$ cat config.mk
export PLATFORM = asap7
export DESIGN_NAME = mem_lsu
export DESIGN_NICKNAME = d
export VERILOG_FILES = /design/src/rtl/mem_lsu_pkg.sv /design/src/rtl/mem_lsu_lane.sv /design/src/rtl/mem_lsu.sv
export SDC_FILE = /design/constraint.sdc
export NUM_CORES = 1
export LEC_CHECK = 0
export BUFFER_PORTS_ARGS = -buffer_cell BUFx3_ASAP7_75t_R
export CAP_MARGIN = 5
export CORE_UTILIZATION = 50
export CORNER = BC
export CTS_BUF_LIST = BUFx16f_ASAP7_75t_R
export DETAILED_ROUTE_END_ITERATION = 16
export GPL_ROUTABILITY_DRIVEN = 0
export HOLD_SLACK_MARGIN = 12.0
export PLACE_DENSITY = 0.75
export SLEW_MARGIN = 0
export SYNTH_ARGS = -nofsm -noshare
export SYNTH_HDL_FRONTEND = slang
export SYNTH_SLANG_ARGS = --single-unit
$ cat constraint.sdc
# times in ps, capacitances in fF
create_clock -name clk -period 230 [get_ports clk]
set_input_delay 23 -clock clk [delete_from_list [all_inputs] [get_ports clk]]
set_output_delay 23 -clock clk [all_outputs]
set_load 0.5 [all_outputs]
$ cat src/rtl/mem_lsu_pkg.sv
// mem_lsu_pkg: size encodings and FSM state type shared by the load/store unit
package mem_lsu_pkg;
  localparam logic [1:0] SZ_BYTE = 2'b00;
  localparam logic [1:0] SZ_HALF = 2'b01;
  localparam logic [1:0] SZ_WORD = 2'b10;
  typedef enum logic [2:0] {IDLE, LOAD, RMW_RD, WRITE, DONE} state_t;
endpackage

$ cat src/rtl/mem_lsu_lane.sv
// mem_lsu_lane: little-endian lane extract/extend for loads and lane merge for stores (word_i, wd_i, off_i, size_i, sign_i -> ld_o, st_o)
module mem_lsu_lane
  import mem_lsu_pkg::*;
#(
  parameter int S = 32
) (
  input  logic [S-1:0] word_i,
  input  logic [15:0]  wd_i,
  input  logic [1:0]   off_i,
  input  logic [1:0]   size_i,
  input  logic         sign_i,
  output logic [S-1:0] ld_o,
  output logic [S-1:0] st_o
);
  logic [7:0]  b;
  logic [15:0] h;
  assign b = word_i[{off_i, 3'b000} +: 8];
  assign h = word_i[{off_i[1], 4'b0000} +: 16];
  assign ld_o = size_i[1] ? word_i :
                size_i[0] ? {{(S-16){sign_i & h[15]}}, h} : {{(S-8){sign_i & b[7]}}, b};
  always_comb begin
    st_o = word_i;
    if (size_i == SZ_BYTE) st_o[{off_i, 3'b000} +: 8] = wd_i[7:0];
    else if (size_i == SZ_HALF) st_o[{off_i[1], 4'b0000} +: 16] = wd_i;
  end
endmodule

$ cat src/rtl/mem_lsu.sv
// mem_lsu: req/busy/done load/store unit with sub-word RMW stores; ports clk, rst, req, we, size, sign, addr, wdata -> rdata, busy, done, err; memory side a, din, mread, mwrite, dout; LSU_ERR_CHECK_EN enables misalignment errors
module mem_lsu
  import mem_lsu_pkg::*;
#(
  parameter int S = 32,
  parameter int L = 256
) (
  input  logic                 clk,
  input  logic                 rst,
  input  logic                 req,
  input  logic                 we,
  input  logic [1:0]           size,
  input  logic                 sign,
  input  logic [$clog2(L)+1:0] addr,
  input  logic [S-1:0]         wdata,
  output logic [S-1:0]         rdata,
  output logic                 busy,
  output logic                 done,
  output logic                 err,
  output logic [$clog2(L)-1:0] a,
  output logic [S-1:0]         din,
  output logic                 mread,
  output logic                 mwrite,
  input  logic [S-1:0]         dout
);
  localparam int AW = $clog2(L);
  state_t          state_q, state_d;
  logic [AW-1:0]   a_q;
  logic [S-1:0]    din_q, rdata_q, ld, st;
  logic [15:0]     wdata_q;
  logic [1:0]      off_q, size_q;
  logic            sign_q, mis, acc;
  assign acc = (state_q == IDLE) && req;
`ifdef LSU_ERR_CHECK_EN
  logic err_q;
  assign mis = ((size == SZ_HALF) && addr[0]) || (size[1] && (addr[1:0] != 2'b00));
  always_ff @(posedge clk or posedge rst)
    if (rst) err_q <= 1'b0;
    else if (acc) err_q <= mis;
  assign err = err_q && done;
`else
  assign mis = 1'b0;
  assign err = 1'b0;
`endif
  mem_lsu_lane #(.S(S)) u_lane (
    .word_i(dout), .wd_i(wdata_q), .off_i(off_q), .size_i(size_q), .sign_i(sign_q),
    .ld_o(ld), .st_o(st)
  );
  always_ff @(posedge clk or posedge rst)
    if (rst) state_q <= IDLE;
    else state_q <= state_d;
  always_comb begin
    state_d = state_q;
    case (state_q)
      IDLE:    if (req) state_d = mis ? DONE : !we ? LOAD : size[1] ? WRITE : RMW_RD;
      LOAD:    state_d = DONE;
      RMW_RD:  state_d = WRITE;
      WRITE:   state_d = DONE;
      default: state_d = IDLE;
    endcase
  end
  always_ff @(posedge clk or posedge rst)
    if (rst) begin
      a_q     <= '0;
      din_q   <= '0;
      rdata_q <= '0;
      wdata_q <= '0;
      off_q   <= '0;
      size_q  <= '0;
      sign_q  <= 1'b0;
    end else begin
      if (acc) begin
        a_q     <= addr[AW+1:2];
        off_q   <= addr[1:0];
        size_q  <= size;
        sign_q  <= sign;
        wdata_q <= wdata[15:0];
        if (we && size[1] && !mis) din_q <= wdata;
      end
      if (state_q == RMW_RD) din_q <= st;
      if (state_q == LOAD) rdata_q <= ld;
    end
  assign a      = a_q;
  assign din    = din_q;
  assign rdata  = rdata_q;
  assign busy   = state_q != IDLE;
  assign done   = state_q == DONE;
  assign mread  = (state_q == LOAD) || (state_q == RMW_RD);
  assign mwrite = state_q == WRITE;
endmodule

### Yosys cells after proc, flatten, opt, wreduce, memory -nomap -nowiden

Cells that the tools add are included.

| cells by class | value |
|---|---|
| add/subtract/negate cells | 2 |
| equality and inequality tests | 6 |
| shift operators | 6 |
| mux-type cells | 13 |
| bitwise gates (word level) | 2 |
| reductions and logical operators | 10 |

Operators with widths:

| kind | number |
|---|---|
| $mux W32 | 7 |
| $bwmux W32 | 2 |
| $shift A16 B7 Y32 const A | 1 |
| $shift A8 B7 Y32 const A | 1 |
| $shiftx A16 B7 Y32 | 1 |
| $shiftx A32 B6 Y16 | 1 |
| $shiftx A32 B6 Y8 | 1 |
| $shiftx A8 B7 Y32 | 1 |
| $neg A5 Y7 | 2 |
| $pmux W3 S3 | 1 |
| $eq A3 B2 Y1 const B | 2 |
| $reduce_bool A2 Y1 | 2 |
| $eq A3 B1 Y1 const B | 1 |
| $eq A3 B3 Y1 const B | 1 |
| $logic_not A3 Y1 | 1 |
| $mux W3 | 1 |
| $reduce_bool A3 Y1 | 1 |
| $and A1 B1 Y1 | 2 |
| $eq A2 B1 Y1 const B | 1 |
| $logic_and A1 B1 Y1 | 2 |
| $logic_not A2 Y1 | 1 |
| $mux W2 | 1 |
| $ne A2 B2 Y1 const B | 1 |
| $reduce_and A2 Y1 | 1 |
| other kinds (3) | 3 |

| storage, ports and cells | value |
|---|---|
| register bits after elaboration | 96 |
| input bits | 81 |
| output and inout port bits | 77 |
| word-level logic and storage cells | 47 |

### Depth between registers and ports, before layout

Gate-level depths: netlist of the first run.

| logic depth | value |
|---|---|
| depth in word-level cells | 6 |
| depth in mapped cells | 8 |
| gate-level depth less buffers | 5 |

### Hierarchy

From an unflattened synthesis of the first run, not the netlist that was laid out.

| second synthesis, totals | value |
|---|---|
| cells, all modules | 754 |
| area, all modules | 98.750 µm² |

By module, submodules not included:

| module | times used | cells each | area an instance (µm²) | sequential area each (µm²) |
|---|---|---|---|---|
| mem_lsu | 1 | 532 | 76.851 | 36.392 |
| mem_lsu_lane | 1 | 222 | 21.899 | 0.000 |

### Worst setup path before layout of the first run

OpenSTA, ideal clock, no wires.

| timing path | value |
|---|---|
| kind | flip-flop to flip-flop |
| from | reg off_q[0] |
| to | reg rdata_q[16] (netlist: rdata[16]) |
| setup time | 15.5 ps |
| arrival | 181.2 ps |
| required time | 214.5 ps |
| path slack | 33.3 ps |
| cell stages (with the launch flop) | 7 |
| path buffers | 2 |
| clock period less this slack | 196.7 ps |
| cells stage by stage | DFFASRHQNx1 > BUFx3 > OA211x2 > OR3x1 > AO31x2 > BUFx6f > AOI22x1 |

| on the way | value |
|---|---|
| word-level cells in the longest chain between the ends | 4 |

RTL lines:

| element | line | source |
|---|---|---|
| start, declared | mem_lsu.sv:31 | `logic [1:0] off_q, size_q;` |
| start signal, assigned | mem_lsu.sv:74 | `off_q <= addr[1:0];` |
| $shiftx A32 B6 Y8 | mem_lsu_lane.sv:17 | `assign b = word_i[{off_i, 3'b000} +: 8];` |
| $and A1 B1 Y1 | mem_lsu_lane.sv:20 | `size_i[0] ? {{(S-16){sign_i & h[15]}}, h} : {{(S-8){sign_i & b[7]}}, b};` |
| $mux W32 | mem_lsu_lane.sv:20 |  |
| $mux W32 | mem_lsu_lane.sv:19 | `assign ld_o = size_i[1] ? word_i :` |
| end signal, assigned | mem_lsu.sv:81 | `if (state_q == LOAD) rdata_q <= ld;` |
| end, declared | mem_lsu.sv:29 | `logic [S-1:0] din_q, rdata_q, ld, st;` |

Every way passes these cells.
A chain may end at the register's enable or synchronous reset.

### Worst setup path after layout of the first run

| timing path | value |
|---|---|
| from | reg state_q[1] |
| to | out mread |

| on the way | value |
|---|---|
| word-level cells in the longest chain between the ends | 2 |
| elaborated cells between the ends (all ways) | 3 |
| those cells by class | 2 x eq/ne; 1 x reduce/logical |

RTL lines:

| element | line | source |
|---|---|---|
| start, declared | mem_lsu.sv:27 | `state_t state_q, state_d;` |
| start signal, assigned | mem_lsu.sv:51 | `else state_q <= state_d;` |
| $eq A3 B1 Y1 or $eq A3 B2 Y1 (tied branches) | mem_lsu.sv:88 | `assign mread = (state_q == LOAD) \|\| (state_q == RMW_RD);` |
| $logic_or A1 B1 Y1 * | mem_lsu.sv:88 |  |
| end, declared | mem_lsu.sv:22 | `output logic mread,` |

Every way passes the cells marked *; elsewhere a longest branch is shown, timed or not.

==> results of run 1 <==
[repair_timing]
item,4_1_cts,5_1_grt
gates resized for setup,1,2
pin swaps,0,1
endpoints found under the hold margin,104,0
endpoints found under the setup margin,1,1
hold buffers,107,0
[final cells by class]
cell class | instances | area, um2 | area share
Clock inverter | 7 | 0.4666 | 0.003796
Sequential cell | 96 | 36.39 | 0.2961
Tie cell | 97 | 4.243 | 0.03452
Multi-Input combinational cell | 436 | 46.52 | 0.3785
Timing Repair Buffer | 300 | 25.33 | 0.2061
Tap cell | 100 | 2.916 | 0.02372
Inverter | 94 | 4.155 | 0.03381
Clock buffer | 9 | 2.887 | 0.02349
[Yosys cell counts (all sizes together), types with 5 or more instances]
| master | n |
|---|---|
| AND2 | 16 |
| AND3 | 8 |
| AND4 | 26 |
| AO21 | 62 |
| AO22 | 7 |
| AO221 | 5 |
| AO32 | 5 |
| AOI21 | 31 |
| AOI22 | 50 |
| BUF | 64 |
| DFFASRHQN | 96 |
| INV | 94 |
| NAND2 | 65 |
| NOR2 | 20 |
| OA21 | 52 |
| OA211 | 10 |
| OAI21 | 19 |
| OAI22 | 22 |
| OR2 | 7 |
| OR3 | 26 |
[power by group]
group	internal, mW	leakage (nW)	switching [mW]
clock network	0.367	3.23	0.260
logic	1.43	51.7	1.53
registers	1.16	11.6	0.281
total	2.96	66.5	2.07
[worst register-to-register path, delay by kind of cell, from the launching register on]
| family | cells | stage delay (ps) |
|---|---|---|
| flip-flops | 1 | 42 |
| AND/OR/NAND/NOR | 2 | 44 |
| AO/OA/AOI/OAI | 3 | 91 |
| buffers and inverters | 1 | 24 |
[how the worst min path moves through the flow]
stage                   start        end
global placement    wdata[28]    din[28]
CTS                  dout[16]  rdata[16]
detailed placement  wdata[18]    din[18]
floorplan            dout[16]  rdata[16]
global route         dout[16]  rdata[16]
finish               dout[16]  rdata[16]
[cells by family (layout without fill, tap and decap cells)]
logic type,after synthesis,count (layout)
other,2,97
DFF,96,96
and+or+nand+nor,169,169
buffers and inverters,158,410
AOI/OAI and AO/OA,267,267
[layer usage]
metal,global-route usage,vias up,routed length (um)
M1,-,2977,-
M2,0.3012,4412,875
M3,0.2590,710,1242
M4,0.03252,100,339
M5,0.03281,0,91
M6,0,0,0
M7,0,-,0
[registers in the layout, summed over array words and instances (netlist names)]
signal and count:
wdata_q 16, sign_q 1, din 32, state_q 3, size_q 2, off_q 2
rdata 32, a 8
[metrics by stage]
step,util,setup WS (ps)
finish,0.6717,5.574
floorplan,-,31.23
detailed placement,0.6100,23.18
global placement,0.6100,26.48
global route,0.6717,2.448
CTS,0.6716,1.416
==> impl_summary.log, run 1 <==
[metrics] run status: finished clean
[metrics] remaining global-route overflow: 0
[metrics] register clock-pin slew on the reported worst setup and hold paths: between 10 and 15 ps
[metrics] total chip power: a little over 5 mW
[metrics] largest net degree at the start of global routing: 36
[metrics] final cell count without fillers: about 1100
[metrics] classification of the worst setup path: reg -> out
[metrics] Post-Synthesis Cells: between 600 and 700
[metrics] destination of the worst register-to-register timing path: rdata[20]
[metrics] number of distinct library cell variants in the gate-level netlist after synthesis: 32
[metrics] total half-perimeter wirelength after legalization and detailed placement: 1933 um
[metrics] final critical path time including I/O delays and setup: approximately 220 ps
[metrics] static power due to leakage: between 60 and 70 nW
[metrics] worst slack on hold paths: around 15 ps
[metrics] vias in the first global route: 7472
[metrics] worst hold stages: 4
[metrics] buffer levels on the longest clock path: 2
[metrics] first-pass GRT wire length: between 3000 and 4000 um
[metrics] arithmetic-cell share of the synthesized area counting full adders, half adders and majority gates: 0
[metrics] total instance count after detailed placement: a little over 1000
[metrics] Nets: 1115
[metrics] count of input and output buffers: 156
[metrics] clk sinks: 96
[metrics] asr flop ratio synth: 1.000
[metrics] die width: roughly 16 um
[metrics] worst-path cell with the longest stage delay: DFFASRHQNx1
[metrics] fill count: roughly 1000
[metrics] Max rail drop VDD: 10240 uV
[metrics] area of the mapped netlist: 92.48 um2
[metrics] largest delay contributor family on the critical path: flip-flops
[metrics] commonest non-fill, non-tap cells in the layout: BUFx3, BUFx2, DFFASRHQNx1, TIEHIx1, INVx1
[metrics] Tot GR Track Use: 0.1279
[metrics] setup total negative slack: 0 ps
[metrics] Final Skew: between 4 and 5 ps
[metrics] sort of element at the end of the critical path: primary output
[metrics] CP Depth: 5
[metrics] Data required, critical path: a little over 200 ps
[metrics] via density per instance: around 7
[metrics] CTS buffer count: 9
[metrics] share of the synthesized netlist area taken by xor and xnor gates: 0
[metrics] crit path cell chain: INVx2, AND3x4, BUFx6f, OR2x2, BUFx3
[metrics] Hold/Removal Path Class: in -> reg
[metrics] stage delay of the slowest cell on the critical path: between 50 and 60 ps
[metrics] placement-stage cell area: 111.6 um2
[metrics] router iterations before antenna repair: 6
[metrics] Power Density: roughly 40000 nW/um2
[metrics] ranking of synthesized cells by area: DFFASRHQNx1, AOI22x1, NAND2x1
[metrics] highest net fanout along the worst path: 16
[metrics] register-to-register setup slack: roughly 11 ps
[metrics] die height: about 16 um
[metrics] number of diodes: 0
[metrics] per-cell routed wire length: 2.238 um
[metrics] number of rows created at floorplan: 50
[metrics] sequential cell area fraction in the yosys report: 0.3935
[metrics] number of hold violations in the final report: 0
[metrics] worst reg2reg path depth: 6
[metrics] post-route antenna net violation count: 0
[metrics] clock latency at the later pin of the worst-skew pair: 40 ps
[metrics] Final Slew Violations: 0
[metrics] Slew headroom: 0.6222
[metrics] Via Count: just over 8000
[metrics] Final setup viols: 0
[metrics] fraction of the cycle the final worst path needs: 0.9758
[metrics] CTS tree: done
[metrics] share of post-route cells with drive strength above 1: 0.3936
[metrics] Yosys top cell by area: DFFASRHQNx1
[metrics] synthesized area per cell: 0.1336 um2
[metrics] total die area: around 240 um2
[metrics] number of warnings issued by yosys: 1
[metrics] first element of the critical path: state_q[1]
[metrics] endpoint of the worst setup timing path: mread
[metrics] nature of the critical path startpoint: flip-flop
[metrics] Initial Utilization: 0.5054
[metrics] main combinational cell family by area after synthesis: compound AO/OA/AOI/OAI gates
[metrics] total wirelength of the detailed-routed design: approximately 2500 um
[metrics] Clock Root Buffer: BUFx16f
[metrics] FF+latch count, synth: 96
[metrics] signed area change from the synthesized netlist to the final layout: 32.90%
[metrics] DRC violations left: 0
[metrics] max-capacitance violation count: 0
[metrics] Crit path arrival time: between 200 and 250 ps
[metrics] count of H-tree levels built during CTS: 3
[metrics] count of buffers added by post-CTS timing repair for setup: 0
[metrics] Worst Path Buf+Inv: 3
[metrics] number of top-level pins: 158
[metrics] share of synthesized cell area in and, or, nand and nor gates: 0.1641
[metrics] actual transition at the worst max-transition pin: between 100 and 150 ps
[metrics] timing-limited maximum frequency: about 4500 MHz
[metrics] unrepaired setup endpoints after global routing: false
[metrics] final instance area: between 100 and 150 um2
[metrics] leading cell type in the layout, fill and taps excluded: BUFx3
[metrics] start of the worst register-to-register path: off_q[0]
[metrics] Starting DRT DRC Count: about 330
[metrics] fraction of post-synthesis cell area in the top cell type by area: 0.3935
[metrics] compound-cell area share of the yosys netlist: 0.3375
[metrics] CORE AREA: approximately 180 um2
[metrics] most frequently used flop master after synthesis: DFFASRHQNx1
(Power assumes the default switching activity.)
==> run 2, diff against run 1 <==
--- a/config.mk
+++ b/config.mk
@@ -12,9 +12,10 @@
 export CTS_BUF_LIST = BUFx16f_ASAP7_75t_R
 export DETAILED_ROUTE_END_ITERATION = 16
 export GPL_ROUTABILITY_DRIVEN = 0
-export HOLD_SLACK_MARGIN = 12.0
 export PLACE_DENSITY = 0.75
 export SLEW_MARGIN = 0
 export SYNTH_ARGS = -nofsm -noshare
 export SYNTH_HDL_FRONTEND = slang
+export SYNTH_HIERARCHICAL = 1
+export SYNTH_MINIMUM_KEEP_SIZE = 0
 export SYNTH_SLANG_ARGS = --single-unit
==> constraint.sdc (replaced) <==
# times in ps, capacitances in fF
create_clock -name clk -period 280 [get_ports clk]
set_input_delay 28 -clock clk [delete_from_list [all_inputs] [get_ports clk]]
set_output_delay 28 -clock clk [all_outputs]
set_load 0.5 [all_outputs]
==> run 2 against run 1 <==
Flip-flop and latch count is the same. Wire length grew 0.27%. Via count is essentially flat. Critical path depth grew 2. Die area grew 5.9%. Clock skew shrank 0.21 ps. Setup slack gained 26 ps. Synthesized area grew 6.8%. Clock power shrank 17%. Highest routed layer unchanged.
==> impl_summary.log, run 2 <==
[metrics] synthesized area per cell: 0.1310 um2 (-2.0%)
[metrics] share of post-route cells with drive strength above 1: 0.3905 (-0.003181)
[metrics] post-route antenna net violation count: 0 (unchanged)
[metrics] fill count: 1085 (+7.7%)
[metrics] router iterations before antenna repair: 4 (-2)
[metrics] remaining global-route overflow: 0 (unchanged)
[metrics] Nets: 1062 (-4.8%)
[metrics] final cell count without fillers: 1088 (-4.5%)
[metrics] Tot GR Track Use: 0.1179 (-0.009927)
[metrics] most frequent cell after synthesis: INVx1
[metrics] Yosys top cell by area: DFFASRHQNx1
[metrics] signed area change from the synthesized netlist to the final layout: 21.38%
[metrics] ranking of synthesized cells by area: DFFASRHQNx1, AO21x1, AOI21x1
[metrics] number of rows created at floorplan: 51 (+2.0%)
[metrics] sequential cell area fraction in the yosys report: 0.3685 (-0.02498)
[metrics] Global Route M2 Usage: 0.2809 (-0.02025)
[metrics] fraction of post-synthesis cell area in the top cell type by area: 0.3685 (-0.02498)
[metrics] leading cell type in the layout, fill and taps excluded: BUFx3
[metrics] number of top-level pins: 158 (unchanged)
[metrics] portion of total power attributed to sequential cells: 0.261 (-0.025)
[metrics] final critical path time including I/O delays and setup: 248.0 ps
[metrics] Final Skew: 3.955 ps (-0.2091 ps)
[metrics] die width: 16.05 um (+2.9%)
[metrics] most utilized layer in the global route result: M2
[metrics] commonest non-fill, non-tap cells in the layout: BUFx3, INVx1, DFFASRHQNx1, TIEHIx1, AO21x1
[metrics] Synth top cells by count: INVx1, DFFASRHQNx1, AO21x1
[metrics] M4 global-route usage: 0.04748 (+0.01496)
[metrics] WHS Endpoint: a[2]
[metrics] asr flop ratio synth: 1.000 (unchanged)
[metrics] Max rail drop VDD: 10100 uV (-1.3%)
[metrics] Slew headroom: 0.5385 (-0.08380)
[metrics] highest net fanout along the worst path: 53 (+37)
[metrics] total half-perimeter wirelength after legalization and detailed placement: 1870 um (-3.3%)
[metrics] Data required, critical path: 304 ps (+97 ps)
[metrics] vias in the first global route: 7304 (-2.2%)
[metrics] unrepaired setup endpoints after global routing: false
[metrics] relative contribution of the clock network to total power: 0.121 (-0.004)
[metrics] GR Util M3: 0.2236 (-0.03546)
[metrics] static power due to leakage: 60.43 nW (-9.2%)
[metrics] total chip power: 4.308 mW (-14%)
[metrics] final instance area: 119.9 um2 (-2.5%)
[metrics] number of distinct library cell variants in the gate-level netlist after synthesis: 35 (+9.4%)
[metrics] Place WS: 44.60 ps (+21.42 ps)
[metrics] Clock Root Buffer: BUFx16f
[metrics] count of buffers added by post-CTS timing repair for setup: 0 (unchanged)
[metrics] per-cell routed wire length: 2.349 um (+5.0%)
[metrics] destination of the worst register-to-register timing path: din[6]
[metrics] Power Density: 35940 nW/um2 (-12%)
[metrics] count of input and output buffers: 156 (unchanged)
[metrics] switching power: 1.696 mW (-18%)
[metrics] classification of the worst setup path: reg -> reg
[metrics] placement-stage cell area: 115.4 um2 (+3.4%)
[metrics] actual transition at the worst max-transition pin: 147.7 ps (+26.82 ps)
[metrics] setup total negative slack: 0 ps (unchanged)
[metrics] Starting DRT DRC Count: 241 (-27%)
[metrics] sort of element at the end of the critical path: flip-flop
[metrics] total die area: 257.7 um2 (+5.9%)
[metrics] area of the mapped netlist: 98.75 um2 (+6.8%)
[metrics] nature of the critical path startpoint: flip-flop
[metrics] number of gates given a new drive strength after cts: 0 (-1)
[metrics] worst hold stages: 2 (-2)
[metrics] Final Slew Violations: 0 (unchanged)
[metrics] Initial Utilization: 0.5128 (+0.007337)
[metrics] portion of total power attributed to combinational logic: 0.618 (+0.029)
[metrics] worst reg2reg path depth: 7 (+1)
[metrics] fraction of the cycle the final worst path needs: 0.8857
[metrics] die height: 16.05 um (+2.9%)
[metrics] most frequently used flop master after synthesis: DFFASRHQNx1
[metrics] clk sinks: 96 (unchanged)
[metrics] Crit path arrival time: 272 ps (+71 ps)
[metrics] Hold/Removal Path Class: in -> reg
[metrics] CTS buffer count: 9 (unchanged)
[metrics] CTS tree: done
[metrics] max-capacitance violation count: 0 (unchanged)
[metrics] fraction of power spent switching nets: 0.3936 (-0.01814)
[metrics] largest net degree at the start of global routing: 69 (+92%)
[metrics] number of diodes: 0 (unchanged)
[metrics] register clock-pin slew on the reported worst setup and hold paths: 11 ps (about the same)
[metrics] count of H-tree levels built during CTS: 3 (unchanged)
[metrics] total wirelength of the detailed-routed design: 2556 um (+0.27%)
[metrics] CORE AREA: 192.6 um2 (+5.3%)
[metrics] register-to-register setup slack: 32 ps (+21 ps)
[metrics] worst slack on hold paths: 2.375 ps (-12.31 ps)
[metrics] FF+latch count, synth: 96 (unchanged)
[metrics] first-pass GRT wire length: 3912 um (-1.4%)
[metrics] DRC violations left: 0 (unchanged)
[metrics] run status: finished clean
[metrics] Via Count: 8196 (-0.037%)
[metrics] Post-Synthesis Cells: 754 (+9.0%)
[metrics] first element of the critical path: size_q[1]
[metrics] timing-limited maximum frequency: roughly 4000 MHz
[metrics] clock latency at the later pin of the worst-skew pair: 40 ps (about the same)
[metrics] total instance count after detailed placement: 1057 (+4.0%)
[metrics] number of warnings issued by yosys: 33 (+32)
[metrics] internal cell power: 2.612 mW (-12%)
[metrics] Worst Setup Slack, final: 32.00 ps (+26.43 ps)
[metrics] final core area utilization: 0.6224 (-0.04933)
[metrics] buffer levels on the longest clock path: 2 (unchanged)
[metrics] start of the worst register-to-register path: size_q[1]
[metrics] Final setup viols: 0 (unchanged)
[metrics] number of hold violations in the final report: 0 (unchanged)
[metrics] via density per instance: 7.533 (+4.6%)
[metrics] beginning of the worst hold path: addr[4]
==> run 2: power by group through the flow <==
stage | combinational, mW | clock, mW | sequential [mW]
after floorplan | 2.20 | 0 | 1.10
after global placement | 2.62 | 0 | 1.13
after detailed placement | 2.64 | 0 | 1.13
after CTS | 2.65 | 0.523 | 1.12
after global routing | 2.77 | 0.537 | 1.14
final | 2.66 | 0.523 | 1.12
==> run 2: metal layers <==
metal / up-vias / routed length, um
M2: 4420 / 897
M3: 679 / 1211
M5: 0 / 86
M7: - / 0
M1: 2996 / -
M4: 101 / 361
M6: 0 / 0
==> run 2: logic make-up (layout without fill, tap and decap cells) <==
logic type             count (synthesis)  in the layout  synth area share
AOI/OAI and AO/OA                    301            301            0.3650
buffers and inverters                204            341            0.1206
DFF                                   96             96            0.3685
other                                  2             97         0.0008859
and+or+nand+nor                      151            151            0.1450
==> run 2: final cells by class <==
cell class	instances	area, um2	area share
clock buffers	9	2.887	0.02408
clock inverters	7	0.4957	0.004136
inverters	135	5.934	0.04951
multi-input cells	452	50.36	0.4201
flip-flops and latches	96	36.39	0.3036
well taps	102	2.974	0.02481
tie cells	97	4.243	0.03540
repair buffers	190	16.58	0.1383
==> run 2: worst max-delay path: stages, from the launching register on <==
cell         delay (ps)
DFFASRHQNx1          39
INVx1                10
BUFx3                39
NOR2x1               43
NAND2x1              39
AO21x1               22
AO31x2               16
AO21x2               12
==> run 2: worst max-delay path by stage <==
| stage | to | slack, ps |
|---|---|---|
| finish | din[6] | 32 |
| global route | din[6] | 30 |
| CTS | din[6] | 44 |
| detailed placement | din[6] | 45 |
| global placement | din[4] | 46 |
| floorplan | rdata[22] | 71 |
==> run 2: timing repair <==
action                                  CTS  global route
endpoints found under the hold margin    10             5
endpoints found under the setup margin    0             0
hold buffers                             10             5
==> run 3, diff against run 2 <==
--- a/config.mk
+++ b/config.mk
@@ -5,6 +5,7 @@
 export SDC_FILE = /design/constraint.sdc
 export NUM_CORES = 1
 export LEC_CHECK = 0
+export ABC_AREA = 1
 export BUFFER_PORTS_ARGS = -buffer_cell BUFx3_ASAP7_75t_R
 export CAP_MARGIN = 5
 export CORE_UTILIZATION = 50
==> run 3 against run 2 <==
Synthesized area grew 2.8%. Largest power group unchanged. Sequential share of layout area shrank 0.89 points. Critical endpoint is now rdata[30]. Largest cell class unchanged. Clock-buffer cell count is the same. Critical path type unchanged. Combinational power shrank 6%. Clock skew shrank 0.24 ps.
==> impl_summary.log, run 3 <==
[metrics] vias in the first global route: 7143 (-2.2%)
[metrics] area of the mapped netlist: 101.5 um2 (+2.8%)
[metrics] most frequently used flop master after synthesis: DFFASRHQNx1
[metrics] signed area change from the synthesized netlist to the final layout: 21.66%
[metrics] worst slack on hold paths: 1.742 ps (-0.6332 ps)
[metrics] timing-limited maximum frequency: 4067 MHz (+0.87%)
[metrics] Data required, critical path: 304 ps (about the same)
[metrics] number of warnings issued by yosys: 33 (unchanged)
[metrics] Final Skew: 3.716 ps (-0.2386 ps)
[metrics] unrepaired setup endpoints after global routing: false
[metrics] count of buffers added by post-CTS timing repair for setup: 0 (unchanged)
[metrics] Clock Root Buffer: BUFx16f
[metrics] Final Slew Violations: 0 (unchanged)
[metrics] final critical path time including I/O delays and setup: 245.9 ps (-2.131 ps)
[metrics] nature of the critical path startpoint: flip-flop
[metrics] fraction of post-synthesis cell area in the top cell type by area: 0.3585 (-0.01000)
[metrics] Starting DRT DRC Count: 211 (-12%)
[metrics] ranking of synthesized cells by area: DFFASRHQNx1, OAI21x1, NOR2x1
[metrics] largest net degree at the start of global routing: 97 (+41%)
[metrics] asr flop ratio synth: 1.000 (unchanged)
[metrics] highest net fanout along the worst path: 16 (-70%)
[metrics] Post-Synthesis Cells: 839 (+11%)
[metrics] die height: 16.25 um (+1.2%)
[metrics] CTS buffer count: 9 (unchanged)
[metrics] Slew headroom: 0.5107 (-0.02774)
[metrics] DRC violations left: 0 (unchanged)
[metrics] count of H-tree levels built during CTS: 3 (unchanged)
[metrics] CTS tree: done
[metrics] clock latency at the later pin of the worst-skew pair: 39 ps (about the same)
[metrics] total wirelength of the detailed-routed design: 2381 um (-6.8%)
[metrics] leading cell type in the layout, fill and taps excluded: BUFx3
[metrics] sort of element at the end of the critical path: flip-flop
[metrics] Initial Utilization: 0.5091 (-0.003688)
[metrics] clk sinks: 96 (unchanged)
[metrics] buffer levels on the longest clock path: 2 (unchanged)
[metrics] synthesized area per cell: 0.1210 um2 (-7.6%)
[metrics] FF+latch count, synth: 96 (unchanged)
[metrics] number of gates given a new drive strength after cts: 0 (unchanged)
[metrics] Power Density: 32720 nW/um2 (-9.0%)
[metrics] commonest non-fill, non-tap cells in the layout: BUFx3, INVx1, OAI21x1
[metrics] Crit path arrival time: 270 ps (-2 ps)
[metrics] number of hold violations in the final report: 0 (unchanged)
[metrics] sequential cell area fraction in the yosys report: 0.3585 (-0.01000)
[metrics] run status: finished clean
[metrics] sum of routed wire segments on M2: 849 um (-5.4%)
[metrics] Hold/Removal Path Class: in -> reg
[metrics] Via Count: 7907 (-3.5%)
[metrics] M3 routed WL: 1165 um (-3.8%)
[metrics] via density per instance: 6.707 (-11%)
[metrics] Yosys top cell by area: DFFASRHQNx1
[metrics] number of top-level pins: 158 (unchanged)
[metrics] number of distinct library cell variants in the gate-level netlist after synthesis: 26 (-26%)
[metrics] Final setup viols: 0 (unchanged)
[metrics] Max rail drop VDD: 10140 uV (+0.42%)
[metrics] CORE AREA: 199.4 um2 (+3.5%)
[metrics] router iterations before antenna repair: 4 (unchanged)
[metrics] Nets: 1151 (+8.4%)
[metrics] number of diodes: 0 (unchanged)
[metrics] die width: 16.25 um (+1.2%)
[metrics] max-capacitance violation count: 0 (unchanged)
[metrics] count of input and output buffers: 156 (unchanged)
[metrics] actual transition at the worst max-transition pin: 156.6 ps (+8.876 ps)
[metrics] fraction of the cycle the final worst path needs: 0.8781 (-0.007611)
[metrics] classification of the worst setup path: reg -> reg
[metrics] remaining global-route overflow: 0 (unchanged)
[metrics] Tot GR Track Use: 0.1095 (-0.008449)
[metrics] static power due to leakage: 61.76 nW (+2.2%)
[metrics] number of rows created at floorplan: 52 (+2.0%)
[metrics] most frequent cell after synthesis: INVx1
[metrics] per-cell routed wire length: 2.020 um (-14%)
[metrics] total die area: 264.0 um2 (+2.4%)
[metrics] register clock-pin slew on the reported worst setup and hold paths: 12 ps (about the same)
[metrics] Detail Route M4 WL: 289 um (-20%)
[metrics] share of post-route cells with drive strength above 1: 0.2372 (-0.1533)
[metrics] setup total negative slack: 0 ps (unchanged)
[metrics] post-route antenna net violation count: 0 (unchanged)
[metrics] total half-perimeter wirelength after legalization and detailed placement: 1852 um (-0.96%)
[metrics] Synth top cells by count: INVx1, OAI21x1, DFFASRHQNx1
[metrics] first-pass GRT wire length: 3698 um (-5.5%)
run 3: cell count changes in the layout (fill, tap and decap cells not counted), moves of 20 or more:
cell | before | now
OAI21x1 | 1 | 107
OR2x2 | 36 | 0
NAND2x1 | 5 | 92
AND2x2 | 30 | 9
AO31x2 | 23 | 0
AND3x1 | 12 | 36
AO21x1 | 79 | 59
AO22x1 | 30 | 0
AND4x1 | 34 | 0
AO21x2 | 20 | 0
INVx1 | 135 | 159
NOR2x1 | 2 | 95
run 3: cell type report:
cell class / instances / area [um2]
clock inverter: 7 / 0.5540
timing repair buffer: 180 / 15.89
multi-input combinational: 522 / 53.17
clock buffer: 9 / 2.887
fill: 1113 / 75.90
sequential: 96 / 36.39
tap: 104 / 3.033
inverter: 164 / 7.319
tie: 97 / 4.243
run 3: repair_timing:
item	4_1_cts	5_1_grt
setup endpoints to repair	0	0
hold buffers	0	2
hold endpoints to repair	0	2
run 3: final timing paths:
kind	startpoint	slack, ps	endpoint	cells past startpoint
max in group asynchronous	rst	217	din[9]	3
max	off_q[1]	34	rdata[30]	8
min in group asynchronous	rst	13	rdata[29]	3
max reg2reg	off_q[1]	34	rdata[30]	8
min	addr[5]	2	a[3]	2
min reg2reg	rdata[29]	48	rdata[29]	2
run 3: power breakdown:
part | leakage [nW] | internal, mW | switching [mW]
registers | 11.5 | 0.900 | 0.118
logic | 47.0 | 1.00 | 1.49
clock network | 3.33 | 0.305 | 0.223
run 3: cell families after synthesis:
group	count (synthesis)	synth area share
flip-flops	96	0.3585
other	2	0.0008618
buffers and inverters	219	0.1174
AND/OR/NAND/NOR	248	0.2249
AO/OA/AOI/OAI	274	0.2983
run 3: worst max-delay path, cell delays in order (launching register included):
cell and delay, ps:
DFFASRHQNx1 45, INVx1 25, BUFx3 26, NAND2x1 13
AOI21x1 23, NOR3x2 39, OAI21x1 19, AND3x1 20
AO21x1 12
run 3: through the flow:
| step | util | power (mW) | worst slack, ps | cells | area (um2) |
|---|---|---|---|---|---|
| after floorplan | - | 3.037 | 69.92 | 934 | 105.7 |
| after global placement | 0.6013 | 3.502 | 47.40 | 1161 | 119.9 |
| after detailed placement | 0.6013 | 3.516 | 45.06 | 1161 | 119.9 |
| after CTS | 0.6186 | 4.044 | 40.80 | 1177 | 123.3 |
| after global routing | 0.6193 | 4.183 | 27.58 | 1179 | 123.5 |
| final | 0.6193 | 4.041 | 34.13 | 1179 | 123.5 |
run 3: routing by layer:
| layer | track usage | part of all wire |
|---|---|---|
| M2 | 0.2583 | 0.36 |
| M7 | 0 | 0 |
| M3 | 0.2182 | 0.49 |
| M6 | 0 | 0 |
| M5 | 0.02549 | 0.032 |
| M4 | 0.03304 | 0.12 |
